### config.mk
export PLATFORM = asap7
export DESIGN_NAME = gray_codec_pipe
export DESIGN_NICKNAME = d
export VERILOG_FILES = /design/src/rtl/gray_pkg.sv /design/src/rtl/gray_adj_check.sv /design/src/rtl/gray_codec_pipe.sv
export SDC_FILE = /design/constraint.sdc
export NUM_CORES = 1
export LEC_CHECK = 0
export ABC_AREA = 1
export BUFFER_PORTS_ARGS = -buffer_cell BUFx2_ASAP7_75t_R
export CAP_MARGIN = 15
export CORE_ASPECT_RATIO = 0.75
export CORE_UTILIZATION = 25
export CORNER = BC
export CTS_CLUSTER_SIZE = 28
export DETAILED_ROUTE_END_ITERATION = 10
export PLACE_DENSITY = 0.53
export SYNTH_ARGS = -nofsm -noshare
export SYNTH_HDL_FRONTEND = slang
export SYNTH_SLANG_ARGS = --single-unit
export TNS_END_PERCENT = 1
### constraint.sdc
# times in ps, capacitances in fF
create_clock -name clk -period 220 [get_ports clk]
set_input_delay 11 -clock clk [delete_from_list [all_inputs] [get_ports clk]]
set_output_delay 11 -clock clk [all_outputs]
set_load 1 [all_outputs]
### src/rtl/gray_pkg.sv
`default_nettype none
// ============================================================================
// Module   : gray_pkg
// Purpose  : Shared types and helpers for the Gray/binary codec pipeline.
// Revision : 1.0
// ============================================================================
package gray_pkg;

    typedef enum logic {
        GRAY_ENC = 1'b0,
        GRAY_DEC = 1'b1
    } gray_mode_e;

    // Widest lane the popcount helper handles.
    localparam int c_POP_W = 256;

    function automatic int slice_w(input int dw, input int stages);
        return (dw + stages - 1) / stages;
    endfunction

    function automatic int unsigned popcount(input logic [c_POP_W-1:0] v);
        int unsigned n;
        n = 0;
        for (int i = 0; i < c_POP_W; i++) n += 32'(v[i]);
        return n;
    endfunction

endpackage
`default_nettype wire

### src/rtl/gray_adj_check.sv
`default_nettype none
// ============================================================================
// Module   : gray_adj_check
// Purpose  : Sticky flag for decode samples that move more than one bit.
// Revision : 1.0
// ============================================================================
module gray_adj_check
    import gray_pkg::*;
#(
    parameter int DW = 8
) (
    input  logic          clk,
    input  logic          rst,
    input  logic          chk_en,
    input  logic          err_clr,
    input  logic [DW-1:0] gray,
    output logic          adj_err
);

    logic [DW-1:0] r_prev;
    logic          r_have_prev;
    logic          r_err;
    logic          w_viol;

    assign w_viol = chk_en && r_have_prev &&
                    (popcount(c_POP_W'(gray ^ r_prev)) > 32'd1);

    // A new violation outranks a simultaneous clear.
    always_ff @(posedge clk or posedge rst) begin
        if (rst) begin
            r_prev      <= '0;
            r_have_prev <= 1'b0;
            r_err       <= 1'b0;
        end else begin
            if (w_viol) begin
                r_err <= 1'b1;
            end else if (err_clr) begin
                r_err <= 1'b0;
            end
            if (chk_en) begin
                r_prev      <= gray;
                r_have_prev <= 1'b1;
            end
        end
    end

    assign adj_err = r_err;

endmodule
`default_nettype wire

### src/rtl/gray_codec_pipe.sv
`default_nettype none
// ============================================================================
// Module   : gray_codec_pipe
// Purpose  : Multi-lane elastic Gray encode/decode pipeline with adjacency check.
// Revision : 1.0
// ============================================================================
module gray_codec_pipe
    import gray_pkg::*;
#(
    parameter int DW     = 8,
    parameter int LANES  = 1,
    parameter int STAGES = 2
) (
    input  logic                clk,
    input  logic                rst,
    input  logic                in_valid,
    output logic                in_ready,
    input  logic                in_mode,
    input  logic [LANES*DW-1:0] in_data,
    output logic                out_valid,
    input  logic                out_ready,
    output logic                out_mode,
    output logic [LANES*DW-1:0] out_data,
    input  logic                err_clr,
    output logic [LANES-1:0]    adj_err
);

    localparam int c_SW = slice_w(DW, STAGES);
    localparam int c_W  = LANES * DW;

    logic [STAGES-1:0] r_vld;
    gray_mode_e        r_mode     [STAGES];
    logic [c_W-1:0]    r_data     [STAGES];

    logic [STAGES-1:0] w_srdy;
    logic [STAGES-1:0] w_up_vld;
    gray_mode_e        w_src_mode [STAGES];
    logic [c_W-1:0]    w_src_data [STAGES];
    logic [c_W-1:0]    w_nxt_data [STAGES];
    logic              w_chk_en;

    // Resolve slice k (MSB-first); bits above are already binary, bits below still Gray.
    function automatic logic [DW-1:0] dec_slice(input logic [DW-1:0] v, input int k);
        logic [DW-1:0] t;
        int            hi;
        int            lo;
        t  = v;
        hi = DW - 1 - k * c_SW;
        lo = DW - (k + 1) * c_SW;
        for (int i = DW - 2; i >= 0; i--) begin
            if (i <= hi && i >= lo) t[i] = t[i+1] ^ t[i];
        end
        return t;
    endfunction

    always_comb begin
        logic rdy;
        w_srdy = '0;
        rdy    = out_ready;
        for (int k = STAGES - 1; k >= 0; k--) begin
            rdy       = !r_vld[k] || rdy;
            w_srdy[k] = rdy;
        end
    end

    assign w_up_vld[0]   = in_valid;
    assign w_src_mode[0] = gray_mode_e'(in_mode);
    assign w_src_data[0] = in_data;

    for (genvar k = 1; k < STAGES; k++) begin : g_link
        assign w_up_vld[k]   = r_vld[k-1];
        assign w_src_mode[k] = r_mode[k-1];
        assign w_src_data[k] = r_data[k-1];
    end

    always_comb begin
        for (int k = 0; k < STAGES; k++) begin
            w_nxt_data[k] = w_src_data[k];
            for (int l = 0; l < LANES; l++) begin
                if (w_src_mode[k] == GRAY_DEC) begin
                    w_nxt_data[k][l*DW +: DW] = dec_slice(w_src_data[k][l*DW +: DW], k);
                end else if (k == 0) begin
                    w_nxt_data[k][l*DW +: DW] = w_src_data[k][l*DW +: DW] ^
                                                (w_src_data[k][l*DW +: DW] >> 1);
                end
            end
        end
    end

    always_ff @(posedge clk or posedge rst) begin
        if (rst) begin
            r_vld <= '0;
            for (int k = 0; k < STAGES; k++) begin
                r_mode[k] <= GRAY_ENC;
                r_data[k] <= '0;
            end
        end else begin
            for (int k = 0; k < STAGES; k++) begin
                if (w_srdy[k]) begin
                    r_vld[k] <= w_up_vld[k];
                    if (w_up_vld[k]) begin
                        r_mode[k] <= w_src_mode[k];
                        r_data[k] <= w_nxt_data[k];
                    end
                end
            end
        end
    end

    assign in_ready  = w_srdy[0];
    assign out_valid = r_vld[STAGES-1];
    assign out_mode  = r_mode[STAGES-1];
    assign out_data  = r_data[STAGES-1];

    assign w_chk_en = in_valid && w_srdy[0] && (in_mode == GRAY_DEC);

    for (genvar l = 0; l < LANES; l++) begin : g_lane
        gray_adj_check #(
            .DW(DW)
        ) u_adj (
            .clk     (clk),
            .rst     (rst),
            .chk_en  (w_chk_en),
            .err_clr (err_clr),
            .gray    (in_data[l*DW +: DW]),
            .adj_err (adj_err[l])
        );
    end

endmodule
`default_nettype wire

After elaboration in Yosys (flattened, before gate mapping)
Index checks and enable logic that the tools add are counted.
- memories: 0
- bits in latches: 0
- bits in writable memories: 0
- ROM bits: 0
- logic and storage cells: 289
- input bits: 14
- output and inout port bits: 12
- bits in registers: 30
- $mul: 0
- add/subtract/negate cells: 255
- eq/ne operators: 0
- multiplexer cells: 4
- bitwise gates (word level): 9
- shifts and indexed selects: 0
- divide/modulo/power cells: 0
- reductions and logical operators: 11
- $lt $le $gt $ge: 1
- operators by type and width (operator ; number):
    adder 32 x 1 -> 32 bit, second input constant ; 248
    adder 32 x 1 -> 32 bit ; 6
    > comparator 32 x 1 -> 1 bit, second input constant ; 1
    2-to-1 mux 8 bit ; 1
    bitwise XOR 8 x 7 -> 8 bit ; 1
    bitwise XOR 8 bit ; 1
    bitwise XOR 1 bit ; 7
    logical AND 1 bit ; 4
    2-to-1 mux 4 bit ; 1
    AND reduction 2 bit ; 2
    adder 1 x 1 -> 2 bit ; 1
    zero test 1 bit ; 2
    logical OR 1 bit ; 2
    2-to-1 mux 1 bit ; 2
    nonzero test 2 bit ; 1

Depth between registers and ports, before layout
Gate-level depths: netlist of the first run.
- depth in word-level cells: 259
- gate-level depth with buffers: 7
- gate-level depth less buffers: 7

Modules after synthesis
A second synthesis of the first run with hierarchy kept.
- cell total of the unflattened synthesis: 188
- area, all modules: 26.288 sq um
- by module, submodules not included (module ; seq. area each (sq um) ; times used ; area an instance (sq um) ; cells an instance):
    gray_codec_pipe ; 7.582 ; 1 ; 17.248 ; 126
    gray_adj_check ; 3.791 ; 1 ; 9.040 ; 62

Least setup slack after synthesis of the first run
OpenSTA, ideal clock, no wires.
- path kind: register to register
- start point: reg r_vld[1]
- end point: reg g_lane[0].u_adj.r_prev[5]
- setup time: 5.2 ps
- setup slack: 50.0 ps
- path buffers: 2
- arrival: 164.8 ps
- stages on the path, launching flop included: 8
- path through: DFFASRHQNx1 -> NOR2x2 -> AO21x1 -> BUFx6f -> NOR2x2 -> BUFx6f -> NOR2x1 -> AO21x2
- cells in the longest elaborated chain, start to end: 5
- ends and longest elaborated chain (what ; line ; RTL):
    from (decl) ; gray_codec_pipe.sv:31 ; logic [STAGES-1:0] r_vld;
    from (signal, indexed assignment) ; gray_codec_pipe.sv:100 ; r_vld[k] <= w_up_vld[k];
    zero test 1 bit ; gray_codec_pipe.sv:61 ; rdy = !r_vld[k] || rdy;
    logical OR 1 bit (2 in series) ; gray_codec_pipe.sv:61 ;
    logical AND 1 bit (2 in series) ; gray_codec_pipe.sv:115 ; assign w_chk_en = in_valid && w_srdy[0] && (in_mode == GRAY_DEC);
    to (signal assigned) ; gray_adj_check.sv:41 ; r_prev <= gray;
    to (decl) ; gray_adj_check.sv:20 ; logic [DW-1:0] r_prev;
Every way passes these cells.
A chain may end at the register's enable or synchronous reset.

Worst setup path after layout of the first run
- start point: reg r_vld[0]
- end point: reg r_data[13] (netlist bit)
- cells in the longest elaborated chain, start to end: 3
- ends and longest elaborated chain (what ; line ; RTL):
    zero test 1 bit ; gray_codec_pipe.sv:61 ;
    logical OR 1 bit ; gray_codec_pipe.sv:61 ;
    AND reduction 2 bit (no source line) ; - ;
    to (signal, indexed assignment) ; gray_codec_pipe.sv:103 ; r_data[k] <= w_nxt_data[k];
    to (decl) ; gray_codec_pipe.sv:33 ; logic [c_W-1:0] r_data [STAGES];
Every way passes these cells.

==> results of run 1 <==
[critical path, cell delays in order (launching register included)]
cell,delay [ps]
DFFASRHQNx1_ASAP7_75t_R,51
INVx1_ASAP7_75t_R,16
AO21x1_ASAP7_75t_R,23
BUFx3_ASAP7_75t_R,23
INVx2_ASAP7_75t_R,20
OA21x2_ASAP7_75t_R,19
AOI22x1_ASAP7_75t_R,10
[metal layers]
| layer | GRT usage (%) | part of all wire (%) | vias up |
|---|---|---|---|
| M1 | - | - | 663 |
| M2 | 9.244 | 47 | 902 |
| M3 | 7.242 | 44 | 56 |
| M4 | 1.845 | 5.7 | 19 |
| M5 | 1.205 | 3.2 | 0 |
| M6 | 0 | 0 | 0 |
| M7 | 0 | 0 | - |
[where the power goes]
part,internal [W],switching [W]
combinational,0.000128,0.000121
sequential,0.000226,0.0000315
clock,0.000115,0.0000722
[state kept, by name (all words and copies together) (netlist names)]
register and count:
g_lane.u_adj.adj_err 1, g_lane.u_adj.r_have_prev 1, g_lane.u_adj.r_prev 8, out_data 8
out_mode 1, r_data 8, r_mode 1, r_vld 2
[metrics by stage]
step	hold WS (ps)	util, %	cell area (um^2)	total power (W)
detailed placement	22.12	29.96	30.20	0.0005071
global placement	22.12	29.96	30.20	0.0005068
finish	0.5744	32.16	32.41	0.0006941
CTS	0.3779	32.16	32.41	0.0007013
floorplan	6.663	-	27.10	0.0004756
global route	0.2506	32.16	32.41	0.0007211
[logic make-up after synthesis]
kind of cell	count (synthesis)
AOI/OAI and AO/OA	44
and+or+nand+nor	49
DFF	30
xor gates and xnor gates	20
buffers and inverters	35
other	1
[worst max path at each step]
stage | end
after global placement | r_data[13]
after detailed placement | r_data[13]
final | r_data[13]
after CTS | r_data[13]
after global routing | r_data[13]
after floorplan | g_lane[0].u_adj.r_prev[5]
[area by class of cell]
type	instances	area [um^2]
flip-flops and latches	30	11.37
multi-input cells	113	12.39
repair buffers	46	3.412
well taps	64	1.866
inverters	24	1.079
tie cells	30	1.312
clock buffers	7	0.9769
fillers	480	68.37
[placed cells by master, fill, tap and decap left out, drive strengths merged]
cell type / instances
NAND2: 12
AND2: 5
OAI22: 1
NAND3: 2
AOI22: 4
NOR2: 27
OA21: 6
OR2: 2
DFFASRHQN: 30
XNOR2: 12
BUF: 53
NOR3: 1
AO21: 22
OAI21: 7
INV: 24
TIEHI: 30
XOR2: 8
AOI21: 4
[Yosys cell counts, drive strengths merged]
library cell and count:
AND2 5, BUF 11, OA21 6, NOR3 1, NAND3 2, NOR2 27
XNOR2 12, AOI21 4, OR2 2, OAI21 7, NAND2 12, AO21 22
INV 24, AOI22 4, DFFASRHQN 30, TIEHI 1, OAI22 1, XOR2 8
[what timing repair did]
item                       4_1_cts  5_1_grt
hold buffers                    17        0
setup endpoints to repair        0        0
hold endpoints to repair        30        0
==> metrics.csv, run 1 <==
metric,value,unit
final.setup.tns,0,ps
synth_top_area_share,44.02,%
top_level_ports,26,
max_freq,5662,MHz
first_global_vias,1587,
finalSetupViolations,0,
clk_path_buf_depth,2,
synth-adder-area-share,0,%
vdd_drop_max,4.317,mV
post_cts.repair.setup_buffers,0,
final_cells,314,
rsz0062_at_grt,false,
crit_required,249,ps
netlist_instances,179,
routedLengthm2,205,um
synth_simple_gate_area_share,17.89,%
yosysUniqueCellTypes,22,
yosys-top-cells-area,"DFFASRHQNx1_ASAP7_75t_R (44%), NOR2x1_ASAP7_75t_R (8.5%), XNOR2x2_ASAP7_75t_R (7.4%)",
gp_routability_congestion,0.5319,
worst_r2r_startpoint,r_vld[0],
num_antenna_cells,0,
rows,32,
fp.dieW,13.74,um
chipHeight,10.80,um
synth_compound_gate_area_share,17.66,%
maximum_level_of_the_cts_h_tree,2,
floorplan.initialDensity,25.64,%
port_buffers,25,
status,"complete, no violations",
hold-path-endpoint,r_vld[1],
post_cts_sizing,0,
worstSetupStartpoint,r_vld[0],
coreArea,100.8,um^2
path_class,register to register,
die_outline_area,148.4,um^2
synth_area,25.84,um^2
cp.arrival,205,ps
wl_m4,25,um
vias_per_cell,5.223,
first_pass_grt_wire_length,735,um
max_cap_violations,0,
relSlewSlack,69.30,%
final_max_slew_viol_count,0,
synth_comb_area_leader,simple AND/OR/NAND/NOR gates,
finalHoldViolCount,0,
grt_max_degree,17,
cp-end-kind,register,
clock-sinks,30,
worstSetupStartpointType,register,
globalRoute.totalOverflow,0,
synth.ff_latch_count,30,
synth.yosys.seq_area_share,44.02,%
clock_latency,41,ps
yosysTopAreaCell,DFFASRHQNx1_ASAP7_75t_R,
m3_length,192,um
cts-buffers-inserted,5,
power.density,21420,nW/um^2
vias,1640,
timing.hold.worst.class,input port to register,
detailedRoute.firstPassIterationCount,3,
min_path_cells,4,
rr_worst_depth,6,
post_route_cells_drive_above_1_share,36.40,%
finish.net_count,264,
timing.reg2reg.setup_slack,43,ps
clk_root_buffer_cell,BUFx4_ASAP7_75t_R,
final.setup.worst_slack,43.37,ps
cts.reportedPaths.clkPinSlew,15,ps
ant_nets,0,
tritoncts,done,
power.leakage,15.78,nW
reg2reg_to,r_data[13],
grt_use_total,3.991,%
totalWireLength,437,um
fin_skew,2.405,ps
place_worst_setup_slack,45.10,ps
avgRoutedWirePerCell,1.392,um
holdCritStartpoint,out_ready,
post-dp-hpwl,337.6,um
fin_crit_sh,80.28,%
route.detailed.drc,0,
area_growth_synth_to_finish,25.45,%
detail_route.iter0.violations,25,
period_minus_slack,176.6,ps
crit_path_max_fanout,10,
yosys_warnings,1,
tightest_slew,98.24,ps
synth_xor_xnor_area_share,12.42,%
synth_area_per_cell,0.1443,um^2
post-place-cells,290,
(Power assumes the default switching activity.)
==> inputs of run 2 (changes only) <==
--- a/config.mk
+++ b/config.mk
@@ -13,7 +13,7 @@
 export CORNER = BC
 export CTS_CLUSTER_SIZE = 28
 export DETAILED_ROUTE_END_ITERATION = 10
-export PLACE_DENSITY = 0.53
+export PLACE_DENSITY = 0.54
 export SYNTH_ARGS = -nofsm -noshare
 export SYNTH_HDL_FRONTEND = slang
 export SYNTH_SLANG_ARGS = --single-unit
==> constraint.sdc (replaced) <==
# times in ps, capacitances in fF
create_clock -name clk -period 150 [get_ports clk]
set_input_delay 7.5 -clock clk [delete_from_list [all_inputs] [get_ports clk]]
set_output_delay 7.5 -clock clk [all_outputs]
set_load 1 [all_outputs]
==> run 2 against run 1 <==
The flow now finishes with violations (negative setup slack). Clock power increased by 44%. Critical path depth increased by 1. Clock skew decreased by 0.52 ps. First-iteration DRC count decreased by 52%. Power increased by 56%. Register-to-register slack got worse by 48 ps. Flip-flop and latch count unchanged. Sequential share of layout area decreased by 3.1 points. Hold slack got worse by 0.21 ps. Routed wire length increased by 6.4%. Largest cell class unchanged.
==> metrics.csv, run 2 (synthesis gave the netlist of run 1 again) <==
metric,value,unit
first_global_vias,1707,
clock-sinks,30,
leading_cell_type_in_the_layout_fill_and_taps_excluded,BUFx2_ASAP7_75t_R,
avgRoutedWirePerCell,1.340,um
vdd_drop_max,4.828,mV
gp_routability_congestion,0.5176,
totalWireLength,465,um
cts-buffers-inserted,5,
layout_cell_area_excl_fill,35.50,um^2
fin_crit_sh,102.9,%
post_cts.repair.setup_buffers,0,
finish.net_count,296,
crit_path_max_fanout,3,
reg2reg_to,g_lane[0].u_adj.adj_err,
post-place-cells,313,
rows,32,
grt_use_total,4.175,%
area_growth_synth_to_finish,37.41,%
cp.arrival,183,ps
globalRoute.totalOverflow,0,
power.leakage,18.37,nW
period_minus_slack,154.4,ps
die_outline_area,148.4,um^2
finalSetupViolations,9,
tritoncts,done,
vias,1730,
finalHoldViolCount,0,
crit_required,178,ps
rsz0062_at_grt,true,
floorplan.initialDensity,25.64,%
cp-end-kind,register,
final_cells,347,
tightest_slew,75.97,ps
clk_root_buffer_cell,BUFx4_ASAP7_75t_R,
fp.dieW,13.74,um
clk_path_buf_depth,2,
layout.filler_cells,509,
max_freq,6477,MHz
violations,negative setup slack,
num_antenna_cells,0,
vias_per_cell,4.986,
ant_nets,0,
cp_common_cell,OAI21x1_ASAP7_75t_R,
worstSetupStartpointType,register,
status,"complete, but fails checks",
max_cap_violations,0,
top_level_ports,26,
post_route_cells_drive_above_1_share,45.23,%
fin_skew,1.882,ps
clock_latency,41,ps
power.density,30480,nW/um^2
worst_r2r_startpoint,g_lane[0].u_adj.r_prev[1],
timing.critical_path.slowest_cell_delay,49,ps
cts.reportedPaths.clkPinSlew,14,ps
final_max_slew_viol_count,0,
detailedRoute.firstPassIterationCount,3,
maximum_level_of_the_cts_h_tree,2,
timing.hold.worst.class,input port to asynchronous set/reset pin,
rr_worst_depth,7,
chipHeight,10.80,um
coreArea,100.8,um^2
area_post_placement,32.32,um^2
critical_path.n_buffers_inverters,1,
final.setup.worst_slack,-4.391,ps
path_cells,XNOR2x2 -> NOR2x1 -> OAI21x1 -> BUFx3 -> NAND3x1 -> OAI21x1 -> NAND2x1,
grt_max_degree,31,
relSlewSlack,76.26,%
port_buffers,25,
crit_slowest_cell,DFFASRHQNx1_ASAP7_75t_R,
first_pass_grt_wire_length,784,um
layout_common_cells,"BUFx2_ASAP7_75t_R (51), DFFASRHQNx1_ASAP7_75t_R (30), TIEHIx1_ASAP7_75t_R (30)",
critical-path-top-delay-family,flip-flops,
detail_route.iter0.violations,12,
timing.reg2reg.setup_slack,-4,ps
post-dp-hpwl,353.4,um
route.detailed.drc,0,
place_worst_setup_slack,-6.533,ps
path_class,register to register,
run 2: layout make-up:
class                      instances  area (um^2)  area share [%]
clock buffer                       8       0.9914           2.793
sequential                        30        11.37           32.03
tie                               30        1.312           3.696
inverter                          24        1.108           3.121
tap                               64        1.866           5.257
timing repair buffer              78        6.328           17.82
multi-input combinational        113        12.52           35.28
run 2: where the power goes:
part,total (W),switching [W],internal (W)
Sequential,0.000371,0.0000395,0.000331
Clock,0.000269,0.000107,0.000162
Combinational,0.000442,0.000202,0.000240
run 2: worst max-delay path by stage:
stage / start / end / slack [ps] / depth (start not counted)
global placement: r_vld[1] / g_lane[0].u_adj.r_prev[0] / -4 / 6
floorplan: r_vld[1] / g_lane[0].u_adj.r_prev[5] / -20 / 7
detailed placement: r_vld[1] / g_lane[0].u_adj.r_prev[0] / -7 / 6
finish: g_lane[0].u_adj.r_prev[1] / g_lane[0].u_adj.adj_err / -4 / 7
CTS: g_lane[0].u_adj.r_prev[1] / g_lane[0].u_adj.adj_err / -6 / 7
global route: g_lane[0].u_adj.r_prev[1] / g_lane[0].u_adj.adj_err / -10 / 7
run 2: timing repair:
action                                  in CTS  in global routing
gates resized for setup                      6                  3
endpoints found under the setup margin      18                 17
gates cloned                                 0                  0
endpoints found under the hold margin       45                  2
pin swaps                                    5                  2
hold buffers                                24                  2
run 2: routing by layer:
layer	wire length, um	global-route usage (%)	vias to the layer above	share of wire (%)
M5	12	1.175	0	2.6
M6	0	0	0	0
M2	236	10.45	933	51
M4	26	1.898	18	5.6
M3	190	6.982	51	41
M1	-	-	728	-
M7	0	0	-	0
run 2: worst register-to-register path: stages (launching register included):
cell,delay [ps]
DFFASRHQNx1_ASAP7_75t_R,49
XNOR2x2_ASAP7_75t_R,31
NOR2x1_ASAP7_75t_R,10
OAI21x1_ASAP7_75t_R,10
BUFx3_ASAP7_75t_R,15
NAND3x1_ASAP7_75t_R,11
OAI21x1_ASAP7_75t_R,9
NAND2x1_ASAP7_75t_R,8
run 2: through the flow:
stage                      power, W  hold WS (ps)  TNS [ps]  utilization, %
after floorplan           0.0006975         3.163    -174.0               -
after global placement    0.0007977         19.66    -38.67           32.07
after detailed placement  0.0008001         19.68    -64.47           32.07
after CTS                  0.001089        0.2996    -19.67           35.01
after global routing       0.001121         1.435    -84.93           35.23
final                      0.001082        0.3608    -25.83           35.23
==> inputs of run 3 (changes only) <==
--- a/config.mk
+++ b/config.mk
@@ -6,7 +6,7 @@
 export NUM_CORES = 1
 export LEC_CHECK = 0
 export ABC_AREA = 1
-export BUFFER_PORTS_ARGS = -buffer_cell BUFx2_ASAP7_75t_R
+export BUFFER_PORTS_ARGS = -buffer_cell BUFx3_ASAP7_75t_R
 export CAP_MARGIN = 15
 export CORE_ASPECT_RATIO = 0.75
 export CORE_UTILIZATION = 25
==> run 3 against run 2 <==
Die area unchanged. Combinational power grew 3%. Power is 1.5% higher. Sequential power hardly changed. The run still ends with negative setup slack unresolved. Non-clock buffer count is the same. Flip-flop and latch count did not move. Critical path type unchanged. Routed wire length grew 2.4%. Sequential share of layout area down 0.36 points. Largest cell class unchanged. Setup slack worse by 2.2 ps. Register-to-register slack got worse by 2 ps. Clock power is essentially flat. Critical path depth did not move.
==> metrics.csv, run 3 (synthesis gave the netlist of run 1 again) <==
metric,value,unit
status,"complete, but fails checks",
violations,negative setup slack,
fp.dieW,13.74,um
swShare,31.93,%
net-switching-power,0.0003506,W
routedLengthm2,228,um
crit_required,179,ps
first_global_vias,1694,
path_class,register to register,
num_antenna_cells,0,
grt_max_degree,31,
tritoncts,done,
cp-end-kind,register,
cts.reportedPaths.clkPinSlew,15,ps
cp.arrival,185,ps
max_cap_violations,0,
final_max_slew_viol_count,0,
relSlewSlack,77.12,%
globalRoute.totalOverflow,0,
vias,1793,
final_cells,347,
clkPwrFrac,24.5,%
clock-sinks,30,
tightest_slew,73.20,ps
post-place-cells,313,
period_minus_slack,156.6,ps
report.power.total,0.001098,W
maximum_level_of_the_cts_h_tree,2,
layout_cell_area_excl_fill,35.91,um^2
totalWireLength,476,um
clk_path_buf_depth,2,
power.internal,0.0007473,W
finish.net_count,296,
detailedRoute.firstPassIterationCount,2,
route.detailed.drc,0,
crit_path_max_fanout,3,
gp_routability_congestion,0.5100,
max_freq,6387,MHz
rsz0062_at_grt,true,
vdd_drop_max,5.054,mV
area_growth_synth_to_finish,38.99,%
floorplan.initialDensity,25.64,%
leading_cell_type_in_the_layout_fill_and_taps_excluded,BUFx3_ASAP7_75t_R,
finalHoldViolCount,0,
avgRoutedWirePerCell,1.372,um
post_cts.repair.setup_buffers,0,
fin_skew,1.563,ps
clk_root_buffer_cell,BUFx4_ASAP7_75t_R,
final.setup.tns,-29.77,ps
chipHeight,10.80,um
worstSetupStartpointType,register,
rows,32,
top_level_ports,26,
power.leakage,18.97,nW
timing.hold.worst.class,input port to asynchronous set/reset pin,
grt_use_total,4.266,%
m3_length,206,um
wl_m4,32,um
ant_nets,0,
power.share.sequential,33.8,%
rr_worst_depth,7,
port_buffers,25,
fin_crit_sh,104.4,%
cts-buffers-inserted,5,
first_pass_grt_wire_length,796,um
detail_route.iter0.violations,54,
post-dp-hpwl,357.7,um
vias_per_cell,5.167,
layout_common_cells,"BUFx3_ASAP7_75t_R (48), DFFASRHQNx1_ASAP7_75t_R (30), TIEHIx1_ASAP7_75t_R (30)",
coreArea,100.8,um^2
clock_latency,40,ps
die_outline_area,148.4,um^2
area_post_placement,32.69,um^2
combPwrFrac,41.7,%
power.density,30570,nW/um^2
finalSetupViolations,8,
place_worst_setup_slack,-7.397,ps
post_route_cells_drive_above_1_share,45.58,%
final.setup.worst_slack,-6.560,ps
run 3: changes by cell type in the layout (fill, tap and decap cells not counted):
cell,previous run,this run
BUFx2_ASAP7_75t_R,51,27
NOR2x2_ASAP7_75t_R,2,3
NOR2x1_ASAP7_75t_R,25,24
BUFx3_ASAP7_75t_R,24,48
run 3: per-layer routing:
| layer | part of all wire [%] | global-route usage [%] | vias to the layer above |
|---|---|---|---|
| M1 | - | - | 728 |
| M2 | 48 | 10.48 | 986 |
| M3 | 43 | 7.371 | 62 |
| M4 | 6.7 | 2.109 | 17 |
| M5 | 1.9 | 0.9110 | 0 |
| M6 | 0 | 0 | 0 |
| M7 | 0 | 0 | - |
run 3: critical path, stage by stage, from the launching register on:
cell,delay [ps]
DFFASRHQNx1_ASAP7_75t_R,50
XOR2x2_ASAP7_75t_R,29
NOR2x1_ASAP7_75t_R,10
OAI21x1_ASAP7_75t_R,10
BUFx3_ASAP7_75t_R,15
NAND3x1_ASAP7_75t_R,11
OAI21x1_ASAP7_75t_R,9
NAND2x1_ASAP7_75t_R,8
run 3: power groups by stage:
stage | clock network [W] | registers (W) | logic (W)
2_1_floorplan | 0 | 0.000379 | 0.000319
3_3_place_gp | 0 | 0.000377 | 0.000435
3_5_place_dp | 0 | 0.000377 | 0.000438
4_1_cts | 0.000273 | 0.000371 | 0.000460
5_1_grt | 0.000281 | 0.000375 | 0.000481
6_report | 0.000269 | 0.000371 | 0.000457
run 3: layout make-up:
type,instances,area (um^2)
well taps,64,1.866
clock buffers,8,0.9914
tie cells,30,1.312
fillers,514,64.87
inverters,24,1.108
multi-input cells,113,12.58
repair buffers,78,6.678
flip-flops and latches,30,11.37
run 3: repair_timing:
action                                  in CTS  in global routing
endpoints found under the setup margin      18                 18
hold endpoints to repair                    46                  0
resized for setup                            5                  4
hold buffers                                26                  0
cloned                                       0                  0
pin swaps                                    5                  1
run 3: worst paths after layout:
kind                                                 to                       from  slack [ps]
worst max-delay path            g_lane[0].u_adj.adj_err  g_lane[0].u_adj.r_prev[1]          -7
worst min-delay path                        out_data[0]                        rst         0.5
worst max register to register  g_lane[0].u_adj.adj_err  g_lane[0].u_adj.r_prev[1]          -7
worst min register to register              out_data[0]                out_data[0]          38
max in group asynchronous                   out_data[6]                        rst         130
min in group clk                             r_data[14]                 in_data[7]           2
run 3: stage by stage:
step           hold WS [ps]  utilization (%)
4_1_cts              0.9979            35.50
3_3_place_gp          17.47            32.44
3_5_place_dp          17.67            32.44
2_1_floorplan         3.163                -
5_1_grt              0.6845            35.63
6_report             0.4935            35.63
